<file path="config.mk">
export PLATFORM = ihp-sg13g2
export DESIGN_NAME = mul_arbiter
export DESIGN_NICKNAME = d
export VERILOG_FILES = /design/src/rtl/mul_arbiter.sv
export SDC_FILE = /design/constraint.sdc
export NUM_CORES = 1
export LEC_CHECK = 0
export ABC_AREA = 1
export BUFFER_PORTS_ARGS = -buffer_cell sg13g2_buf_2
export CAP_MARGIN = 20
export CORE_ASPECT_RATIO = 0.8
export CORE_MARGIN = 17
export CORE_UTILIZATION = 45
export DETAILED_ROUTE_END_ITERATION = 12
export PLACE_DENSITY = 0.74
export RECOVER_POWER = 25
export SETUP_SLACK_MARGIN = 0.3
export SYNTH_ARGS = -nofsm -noshare
export SYNTH_HDL_FRONTEND = slang
export SYNTH_SLANG_ARGS = --single-unit
</file>
<file path="constraint.sdc">
create_clock -name clk -period 0.96 [get_ports clk]
set_input_delay 0.096 -clock clk [delete_from_list [all_inputs] [get_ports clk]]
set_output_delay 0.096 -clock clk [all_outputs]
set_load 0.01 [all_outputs]
</file>
<file path="src/rtl/mul_arbiter.sv">
// mul_arbiter: round-robin arbiter that shares one start/fin shift-add
// multiplier between two requesters, with a watchdog that aborts an
// operation the multiplier never finishes.
module mul_arbiter #(
    parameter int WIDTH   = 4,
    parameter int TIMEOUT = 15
) (
    input  logic               clk,
    input  logic               rst,
    input  logic               req0,
    input  logic               req1,
    input  logic [WIDTH-1:0]   a0,
    input  logic [WIDTH-1:0]   b0,
    input  logic [WIDTH-1:0]   a1,
    input  logic [WIDTH-1:0]   b1,
    output logic               ack0,
    output logic               ack1,
    output logic [2*WIDTH-1:0] result,
    output logic               err,
    output logic               busy,
    output logic               owner,
    output logic               mul_start,
    output logic [WIDTH-1:0]   mul_multiplicand,
    output logic [WIDTH-1:0]   mul_multiplier,
    input  logic               mul_fin,
    input  logic [2*WIDTH-1:0] mul_product
);

    // Watchdog only has to count up to TIMEOUT-1.
    localparam int WDW = (TIMEOUT > 1) ? $clog2(TIMEOUT) : 1;
    localparam logic [WDW-1:0] WD_LAST = WDW'(TIMEOUT - 1);

    typedef enum logic [1:0] {
        S_IDLE = 2'd0,
        S_BUSY = 2'd1,
        S_DONE = 2'd2
    } state_t;

    state_t         r_state;
    logic [WDW-1:0] r_wd;
    logic           r_last;   // requester served most recently

    logic w_grant;
    logic w_win;
    logic w_finish;

    // With both requesting, the one not served last wins.
    assign w_grant  = req0 | req1;
    assign w_win    = (req0 & req1) ? ~r_last : req1;
    // fin wins over the watchdog when both land in the same cycle.
    assign w_finish = mul_fin | (r_wd == WD_LAST);

    // Arbitration FSM; every output is a register written here.
    always_ff @(posedge clk or posedge rst) begin
        if (rst) begin
            r_state          <= S_IDLE;
            r_wd             <= '0;
            r_last           <= 1'b1;    // favour requester 0 after reset
            ack0             <= 1'b0;
            ack1             <= 1'b0;
            result           <= '0;
            err              <= 1'b0;
            busy             <= 1'b0;
            owner            <= 1'b0;
            mul_start        <= 1'b0;
            mul_multiplicand <= '0;
            mul_multiplier   <= '0;
        end else begin
            ack0 <= 1'b0;
            ack1 <= 1'b0;
            case (r_state)
                S_IDLE: begin
                    if (w_grant) begin
                        owner            <= w_win;
                        mul_multiplicand <= w_win ? a1 : a0;
                        mul_multiplier   <= w_win ? b1 : b0;
                        r_wd             <= '0;
                        mul_start        <= 1'b1;
                        busy             <= 1'b1;
                        r_state          <= S_BUSY;
                    end
                end
                S_BUSY: begin
                    r_wd <= r_wd + WDW'(1);
                    if (w_finish) begin
                        result    <= mul_fin ? mul_product : '0;
                        err       <= ~mul_fin;
                        mul_start <= 1'b0;
                        ack0      <= ~owner;
                        ack1      <= owner;
                        r_last    <= owner;
                        r_state   <= S_DONE;
                    end
                end
                S_DONE: begin
                    // One start-low cycle before the next grant lets the multiplier re-arm.
                    busy    <= 1'b0;
                    err     <= 1'b0;
                    r_state <= S_IDLE;
                end
                default: begin
                    r_state <= S_IDLE;
                end
            endcase
        end
    end

endmodule

</file>
==> metrics.csv, run 1 <==
stage,metric,value,unit
logic_synthesis,Synth Flop Type,dfrbpq_1,
job,Max-cap violations,0,
cells_and_area,share of cells above drive strength 1,47.3,%
routing,vias per cell,5.12,
logic_synthesis,Syn Nets,181,
clocking,CTS buffer count,9,
sta,measured slew at the worst slew-check pin,0.235,ns
pwr,Cell Pwr Density,1460,mW/mm^2
routing,DR pass1 iterations,4,
routing,DRT Wirelength,5430,um
placed_design,routability cong.,0.506,
clocking,CTS H-tree lvls,3,
logic_synthesis,unique cell type count in the Yosys netlist,16,
routing,Metal4 wire len,113,um
hold_path,hold_sp,mul_product[0],
die,die area,0.0116,mm^2
cells_and_area,# diodes,0,
die,Core Region,0.00494,mm^2
die,# Taps,0,
sta,"Slew Viols, Final",0,
routing,routed vias,1235,
routing,Initial DRC Count,77,
placed_design,Port Buffers,50,
pwr,LEAKAGE,125,nW
setup_path,critical path type,register to register,
logic_synthesis,synth warn,1,
setup_path,Worst R2R Start,r_state[0],
global_route,initial antenna violation count,0,
global_route,grt total ovfl,0,
routing,wl on Metal2,3310,um
cells_and_area,Nets,265,
setup_path,"reg-to-reg slack, setup",0.13,ns
setup_path,CP required,1.06,ns
clocking,CTS tree,built,
cells_and_area,Final Util,68.8,%
pwr,sw frac,27.4,%
cells_and_area,Syn-to-layout area delta,40.3,%
setup_path,Startpoint Class,register,
sta,Final min period,0.834,ns
logic_synthesis,Synth Register Bits,29,
sta,Final Hold Fails,0,
setup_path,Crit. End Element,register,
sta,fmax,1200,MHz
die,Initial Util,49.0,%
sta,unrepaired setup endpoints after global routing,true,
pwr,Int Pwr,3.60,mW
global_route,GRT Util Overall,6.57,%
setup_path,terminus of the critical flop-to-flop path,result[4],
routing,"antenna viol nets, final",0,
hold_path,Worst Hold Depth,3,
global_route,vias in the first global route,1286,
run_status,outcome,"complete, no violations",
pwr,Peak supply drop,12200,uV
die,Die Y,99.6,um
cells_and_area,"commonest non-fill, non-tap cell in the layout",buf_2,
die,I/O pin cnt,51,
sta,max-fanout violation count,0,
pwr,switching power,1.36,mW
sta,skew final,0.00713,ns
hold_path,HP Class,primary input to register,
sta,Max-slew headroom,90.6,%
pwr,Reg power frac,53.3,%
logic_synthesis,post-synthesis cell count,152,
sta,"Setup violations, final",0,
die,Row Count,16,
sta,Final TNS setup,0,ns
setup_path,CP arrival,0.93,ns
global_route,largest net degree at the start of global routing,9,
logic_synthesis,Avg Inst Size Synth,15.9,um^2
hold_path,Worst Hold Endpoint,result[0],
pwr,share of total power in the clock network,14.2,%
logic_synthesis,post-synthesis cell area,0.00242,mm^2
global_route,global-route wire length before repair,8110,um
clocking,CTS Hold Bufs,0,
clocking,Clock Latency Late Sink,0.22,ns
routing,Detail Route Metal3 WL,2010,um
clocking,clock buffer depth,2,
placed_design,Final HPWL DP,3910,um
logic_synthesis,sequential share of the synthesized area,58.7,%
setup_path,R2R depth,7,
clocking,CTS sink count,29,
setup_path,crit path from,r_state[0],
pwr,Design Power,4.96,mW
routing,DRC viols,0,
routing,Avg WL per Cell,22.5,um
sta,Final period util,86.8,%
cells_and_area,most frequent cells in the layout,"57 x buf_2, 32 x nand2_1, 22 x nand2_2, 22 x dfrbpq_1, 17 x nand2b_1",
clocking,Clock transition at path regs,0.04,ns
die,DIE WIDTH,116,um
setup_path,CP Max Fanout,8,
clocking,Root Buffer,buf_4,
pwr,combinational share of power,32.6,%
==> through the flow <==
step	worst slack (ns)	instance area (um^2)	hold slack, ns	std cells
global placement	0.105	2940	0.255	210
global route	0.0723	3400	0.0272	241
CTS	0.175	3300	0.0303	238
finish	0.126	3400	0.0436	241
floorplan	0.237	2450	0.190	152
detailed placement	0.0541	2940	0.263	210
==> routing by layer <==
| layer | vias up | track usage [%] | share of wire (%) |
|---|---|---|---|
| Metal4 | 0 | 0 | 2.1 |
| Metal1 | 665 | - | - |
| Metal2 | 552 | 18.7 | 61 |
| Metal5 | - | 0 | 0 |
| Metal3 | 18 | 9.16 | 37 |
==> how the worst max path moves through the flow <==
| stage | endpoint | slack, ns |
|---|---|---|
| 2_1_floorplan | result[1] | 0.24 |
| 3_3_place_gp | result[0] | 0.11 |
| 3_5_place_dp | result[3] | 0.05 |
| 4_1_cts | r_wd[3] | 0.17 |
| 5_1_grt | mul_start | 0.07 |
| 6_report | result[4] | 0.13 |
==> cell families (layout without fill, tap and decap cells) <==
| logic type | Yosys count | in the layout | share of synthesized area [%] |
|---|---|---|---|
| and+or+nand+nor | 91 | 91 | 30.4 |
| DFF | 29 | 29 | 58.7 |
| buffers and inverters | 18 | 107 | 5.55 |
| AOI/OAI and AO/OA | 14 | 14 | 5.40 |
==> Yosys cell counts (2+ instances only) <==
| cell type | count | area share [%] |
|---|---|---|
| o21ai_1 | 7 | 2.6 |
| dfrbpq_1 | 29 | 59 |
| nand2_1 | 50 | 15 |
| inv_4 | 2 | 0.90 |
| nor2_2 | 2 | 0.90 |
| inv_2 | 2 | 0.60 |
| nand3_1 | 9 | 3.4 |
| nor2_1 | 8 | 2.4 |
| a21oi_1 | 6 | 2.2 |
| nand2_2 | 4 | 1.8 |
| buf_4 | 2 | 1.2 |
| nand2b_1 | 17 | 6.4 |
| inv_1 | 11 | 2.5 |
==> worst max-delay path, stage by stage (launching register included) <==
cell and delay [ns]:
dfrbpq_2 0.21, inv_4 0.03, nor2_2 0.11, buf_1 0.11, nand2_2 0.08, buf_8 0.11
nand2_2 0.04, nand2_2 0.04
==> registers in the layout, indices dropped and copies added (netlist names) <==
signal and flops:
ack0 1, r_wd 4, err 1, owner 1, mul_multiplicand 4, mul_start 1
r_state 2, r_last 1, busy 1, result 8, mul_multiplier 4, ack1 1
==> layout make-up <==
type,instances,area [um^2]
timing repair buffer,76,742
clock buffer,13,160
inverter,15,103
clock inverter,3,16.3
fill,229,1540
sequential,29,1430
multi-input combinational,105,942
==> timing repair <==
| item | CTS | global route |
|---|---|---|
| pin swaps | 4 | 5 |
| hold endpoints to repair | 0 | 0 |
| setup endpoints to repair | 28 | 29 |
| resized for setup | 15 | 24 |
| setup buffers | 12 | 3 |
==> power by group through the flow <==
stage          combinational (mW)  clock, mW  sequential (mW)
3_3_place_gp                 1.19          0             2.60
6_report                     1.61      0.703             2.64
5_1_grt                      1.78      0.768             2.69
4_1_cts                      1.48      0.719             2.62
2_1_floorplan               0.644          0             2.67
3_5_place_dp                 1.25          0             2.62
Power figures use the tool's default switching activity.
==> inputs of run 2 (changes only) <==
Settings changed: PLACE_DENSITY 0.74 to 0.78.
==> metrics.csv, run 2 (synthesized netlist as in run 1, its figures left out) <==
stage,metric,value,unit
placed_design,dpl cells,211,
cells_and_area,"Most flops, register",result,
clocking,CTS buffer count,9,
cells_and_area,Final Util,74.4,%
cells_and_area,most frequent cells in the layout,"60 x buf_2, 36 x nand2_2, 27 x buf_1, 19 x dfrbpq_1, 18 x nand2_1",
cells_and_area,max reg flops,8,
clocking,Clock Latency Late Sink,0.22,ns
pwr,Design Power,5.43,mW
die,DIE WIDTH,116,um
sta,Final Hold Fails,0,
clocking,Clock transition at path regs,0.04,ns
sta,Final TNS setup,0,ns
run_status,outcome,"complete, no violations",
sta,measured slew at the worst slew-check pin,0.238,ns
setup_path,CP arrival,1.03,ns
setup_path,"reg-to-reg slack, setup",0.03,ns
setup_path,Crit. End Element,register,
routing,DR pass1 iterations,4,
sta,Final min period,0.927,ns
cells_and_area,"commonest non-fill, non-tap cell in the layout",buf_2,
sta,max-fanout violation count,0,
die,Core Region,0.00494,mm^2
clocking,clock buffer depth,2,
cells_and_area,# diodes,0,
setup_path,Startpoint Class,register,
routing,vias per cell,5.58,
global_route,vias in the first global route,1393,
routing,Initial DRC Count,137,
clocking,CTS sink count,29,
setup_path,terminus of the critical flop-to-flop path,r_last,
global_route,initial antenna violation count,0,
setup_path,worst setup path end,r_last,
clocking,CTS H-tree lvls,3,
global_route,global-route wire length before repair,9160,um
setup_path,critical path type,register to register,
setup_path,CP bufs+invs,4,
global_route,largest net degree at the start of global routing,9,
die,Row Count,16,
routing,DRT Wirelength,6850,um
routing,DRC viols,0,
die,die area,0.0116,mm^2
setup_path,CP cell instances,inv_4 -> nor2_2 -> buf_1 -> buf_1 -> buf_1 -> nand3_1 -> nand2_1,
sta,fmax,1080,MHz
sta,"Setup violations, final",0,
pwr,Cell Pwr Density,1480,mW/mm^2
routing,Avg WL per Cell,26.8,um
placed_design,Port Buffers,50,
global_route,GRT Util Overall,7.55,%
setup_path,cell mode on critical path,buf_1,
clocking,CTS Hold Bufs,0,
global_route,grt total ovfl,0,
die,Die Y,99.6,um
hold_path,hold_sp,mul_product[1],
cells_and_area,Syn-to-layout area delta,51.8,%
setup_path,CP max stage cell,dfrbpq_2,
placed_design,routability cong.,0.488,
placed_design,Final HPWL DP,3960,um
cells_and_area,"Cell Count, Final, Fillers Out",256,
sta,Max-slew headroom,90.5,%
die,Initial Util,49.0,%
die,I/O pin cnt,51,
sta,unrepaired setup endpoints after global routing,true,
hold_path,HP Class,primary input to register,
sta,"Slew Viols, Final",0,
setup_path,crit path from,r_state[0],
setup_path,cell family with most CP delay,buffers and inverters,
die,# Taps,0,
routing,routed vias,1428,
routing,"antenna viol nets, final",0,
sta,skew final,0.00876,ns
setup_path,CP Max Fanout,3,
pwr,Peak supply drop,14200,uV
cells_and_area,Nets,281,
cells_and_area,share of cells above drive strength 1,56.6,%
job,Max-cap violations,0,
setup_path,Worst R2R Start,r_state[0],
clocking,Root Buffer,buf_4,
sta,Final period util,96.5,%
clocking,CTS tree,built,
setup_path,"Largest stage delay, worst path",0.21,ns
pwr,LEAKAGE,116,nW
setup_path,R2R depth,7,
setup_path,Levels on crit path,7,
setup_path,CP required,1.06,ns
[run 2: where the power goes]
part	internal (mW)	switching [mW]
sequential	2.42	0.250
clock	0.386	0.307
combinational	1.01	1.06
[run 2: how the worst min path moves through the flow]
stage	to	cells after the start
after floorplan	result[0]	2
after global placement	result[0]	3
after detailed placement	result[0]	3
after global routing	result[5]	3
after CTS	result[0]	3
final	result[1]	3
[run 2: timing repair]
action / in CTS / in global routing
resized for setup: 28 / 44
setup buffers: 21 / 9
pin swaps: 15 / 15
setup endpoints to repair: 28 / 32
[run 2: routing by layer]
metal   global-route usage [%]  vias up  routed length, um
Metal4                    1.23        0                565
Metal2                    21.6      652               3970
Metal5                       0        -                  0
Metal3                    9.61       74               2320
Metal1                       -      702                  -
[run 2: tightest hold or removal path, delay by kind of cell]
family / cells / cell delay, ns
buffers and inverters: 1 / 0.06
and+or+nand+nor: 2 / 0.07
[run 2: final cells by class]
class,instances,area [um^2]
timing repair buffer,92,929
inverter,15,112
sequential,29,1440
clock buffer,12,152
multi-input combinational,105,1030
clock inverter,3,16.3
fill,194,1260
[run 2: through the flow]
stage	setup slack, ns	instance area [um^2]	hold WS, ns
detailed placement	0.0681	2950	0.262
finish	0.0333	3670	0.0404
CTS	0.188	3410	0.0333
global placement	0.113	2950	0.258
global route	0.00770	3670	0.0250
floorplan	0.237	2450	0.190
==> inputs of run 3 (changes only) <==
Settings changed: CORE_UTILIZATION 45 to 50, PLACE_DENSITY 0.78 to 0.85.
==> metrics.csv, run 3 (synthesized netlist as in run 1, its figures left out) <==
stage,metric,value,unit
setup_path,R2R depth,7,
routing,"antenna viol nets, final",0,
hold_path,HP Class,primary input to register,
setup_path,Startpoint Class,register,
cells_and_area,max reg flops,8,
sta,Final Hold Fails,0,
die,# Taps,0,
setup_path,"Largest stage delay, worst path",0.21,ns
die,Die Y,96.2,um
clocking,CTS sink count,29,
hold_path,Worst Hold Depth,3,
clocking,CTS H-tree lvls,3,
global_route,largest net degree at the start of global routing,9,
setup_path,"reg-to-reg slack, setup",0.11,ns
routing,DRT Wirelength,5620,um
setup_path,Crit. End Element,register,
clocking,Root Buffer,buf_4,
setup_path,CP arrival,0.94,ns
setup_path,CP cell instances,inv_4 -> nor2_2 -> buf_2 -> nand2_2 -> buf_4 -> nand2_1 -> nand2_1,
cells_and_area,"Most flops, register",result,
placed_design,routability cong.,0.491,
clocking,Clock Latency Late Sink,0.21,ns
setup_path,cell mode on critical path,nand2_1,
sta,max-fanout violation count,0,
routing,routed vias,1284,
setup_path,critical path type,register to register,
routing,Initial DRC Count,92,
die,die area,0.0108,mm^2
setup_path,CP max stage cell,dfrbpq_2,
cells_and_area,share of cells above drive strength 1,41.9,%
global_route,grt total ovfl,0,
sta,"Setup violations, final",0,
routing,DR pass1 iterations,4,
die,Row Count,15,
clocking,Clock transition at path regs,0.04,ns
clocking,CTS tree,built,
sta,fmax,1180,MHz
placed_design,dpl cells,212,
die,Initial Util,55.2,%
job,Max-cap violations,0,
pwr,Cell Pwr Density,1450,mW/mm^2
cells_and_area,most frequent cells in the layout,"55 x buf_2, 42 x nand2_1, 24 x dfrbpq_1, 17 x nand2b_1, 17 x buf_1",
cells_and_area,"Cell Count, Final, Fillers Out",241,
cells_and_area,"commonest non-fill, non-tap cell in the layout",buf_2,
global_route,vias in the first global route,1394,
sta,Final period util,88.4,%
die,I/O pin cnt,51,
cells_and_area,# diodes,0,
global_route,global-route wire length before repair,8860,um
sta,"Slew Viols, Final",0,
routing,DRC viols,0,
routing,Avg WL per Cell,23.3,um
die,Core Region,0.00438,mm^2
sta,measured slew at the worst slew-check pin,0.214,ns
sta,Final TNS setup,0,ns
setup_path,CP required,1.06,ns
clocking,CTS buffer count,9,
clocking,clock buffer depth,2,
global_route,GRT Util Overall,7.63,%
routing,vias per cell,5.33,
placed_design,Final HPWL DP,4160,um
sta,Final min period,0.849,ns
sta,Max-slew headroom,91.5,%
global_route,initial antenna violation count,0,
cells_and_area,Nets,266,
sta,unrepaired setup endpoints after global routing,true,
pwr,Peak supply drop,13200,uV
sta,skew final,0.00589,ns
placed_design,Port Buffers,50,
pwr,LEAKAGE,94.2,nW
die,DIE WIDTH,112,um
setup_path,CP Max Fanout,7,
run_status,outcome,"complete, no violations",
cells_and_area,Syn-to-layout area delta,39.0,%
-- run 3: report_power, final --
part           switching [mW]  internal (mW)  total (mW)
Clock                   0.285          0.386       0.671
Combinational           0.811          0.778        1.59
Sequential              0.219           2.40        2.62
Total                    1.31           3.57        4.88
-- run 3: layout make-up --
| class | count | area (um^2) |
|---|---|---|
| multi-input cells | 105 | 911 |
| clock buffers | 12 | 152 |
| inverters | 15 | 102 |
| repair buffers | 77 | 753 |
| fillers | 174 | 1020 |
| clock inverters | 3 | 16.3 |
| flip-flops and latches | 29 | 1430 |
-- run 3: path summary, 6_finish.rpt --
| path | from | end |
|---|---|---|
| worst min-delay path | mul_product[0] | result[0] |
| max in group asynchronous | rst | result[6] |
| worst min register to register | result[4] | result[4] |
| worst max register to register | r_state[0] | result[3] |
| min in group asynchronous | rst | r_state[0] |
| worst max-delay path | r_state[0] | result[3] |
-- run 3: critical path, delay by kind of cell, from the launching register on --
| kind | cells | cell delay (ns) |
|---|---|---|
| DFF | 1 | 0.21 |
| buffers and inverters | 3 | 0.25 |
| and+or+nand+nor | 4 | 0.27 |
-- run 3: routing by layer --
metal / GRT usage (%) / vias to the layer above / wire length [um]
Metal3: 10.1 / 40 / 2010
Metal5: 0 / - / 21
Metal1: - / 670 / -
Metal4: 0.532 / 2 / 248
Metal2: 21.3 / 572 / 3330
-- run 3: what timing repair did --
item                       4_1_cts  5_1_grt
setup endpoints to repair       27       28
hold buffers                     0        0
setup buffers                   12        2
resized for setup               17        8
pin swaps                        7        4
-- run 3: per-stage QoR --
stage / hold slack, ns / setup slack [ns] / instance area, um^2 / utilization [%] / power [mW]
global route: 0.0322 / 0.0282 / 3360 / 76.8 / 5.17
floorplan: 0.190 / 0.237 / 2450 / - / 3.31
finish: 0.0493 / 0.111 / 3360 / 76.8 / 4.88
detailed placement: 0.269 / 0.0287 / 2960 / 67.7 / 3.90
CTS: 0.0363 / 0.159 / 3310 / 75.4 / 4.77
global placement: 0.260 / 0.123 / 2960 / 67.7 / 3.81
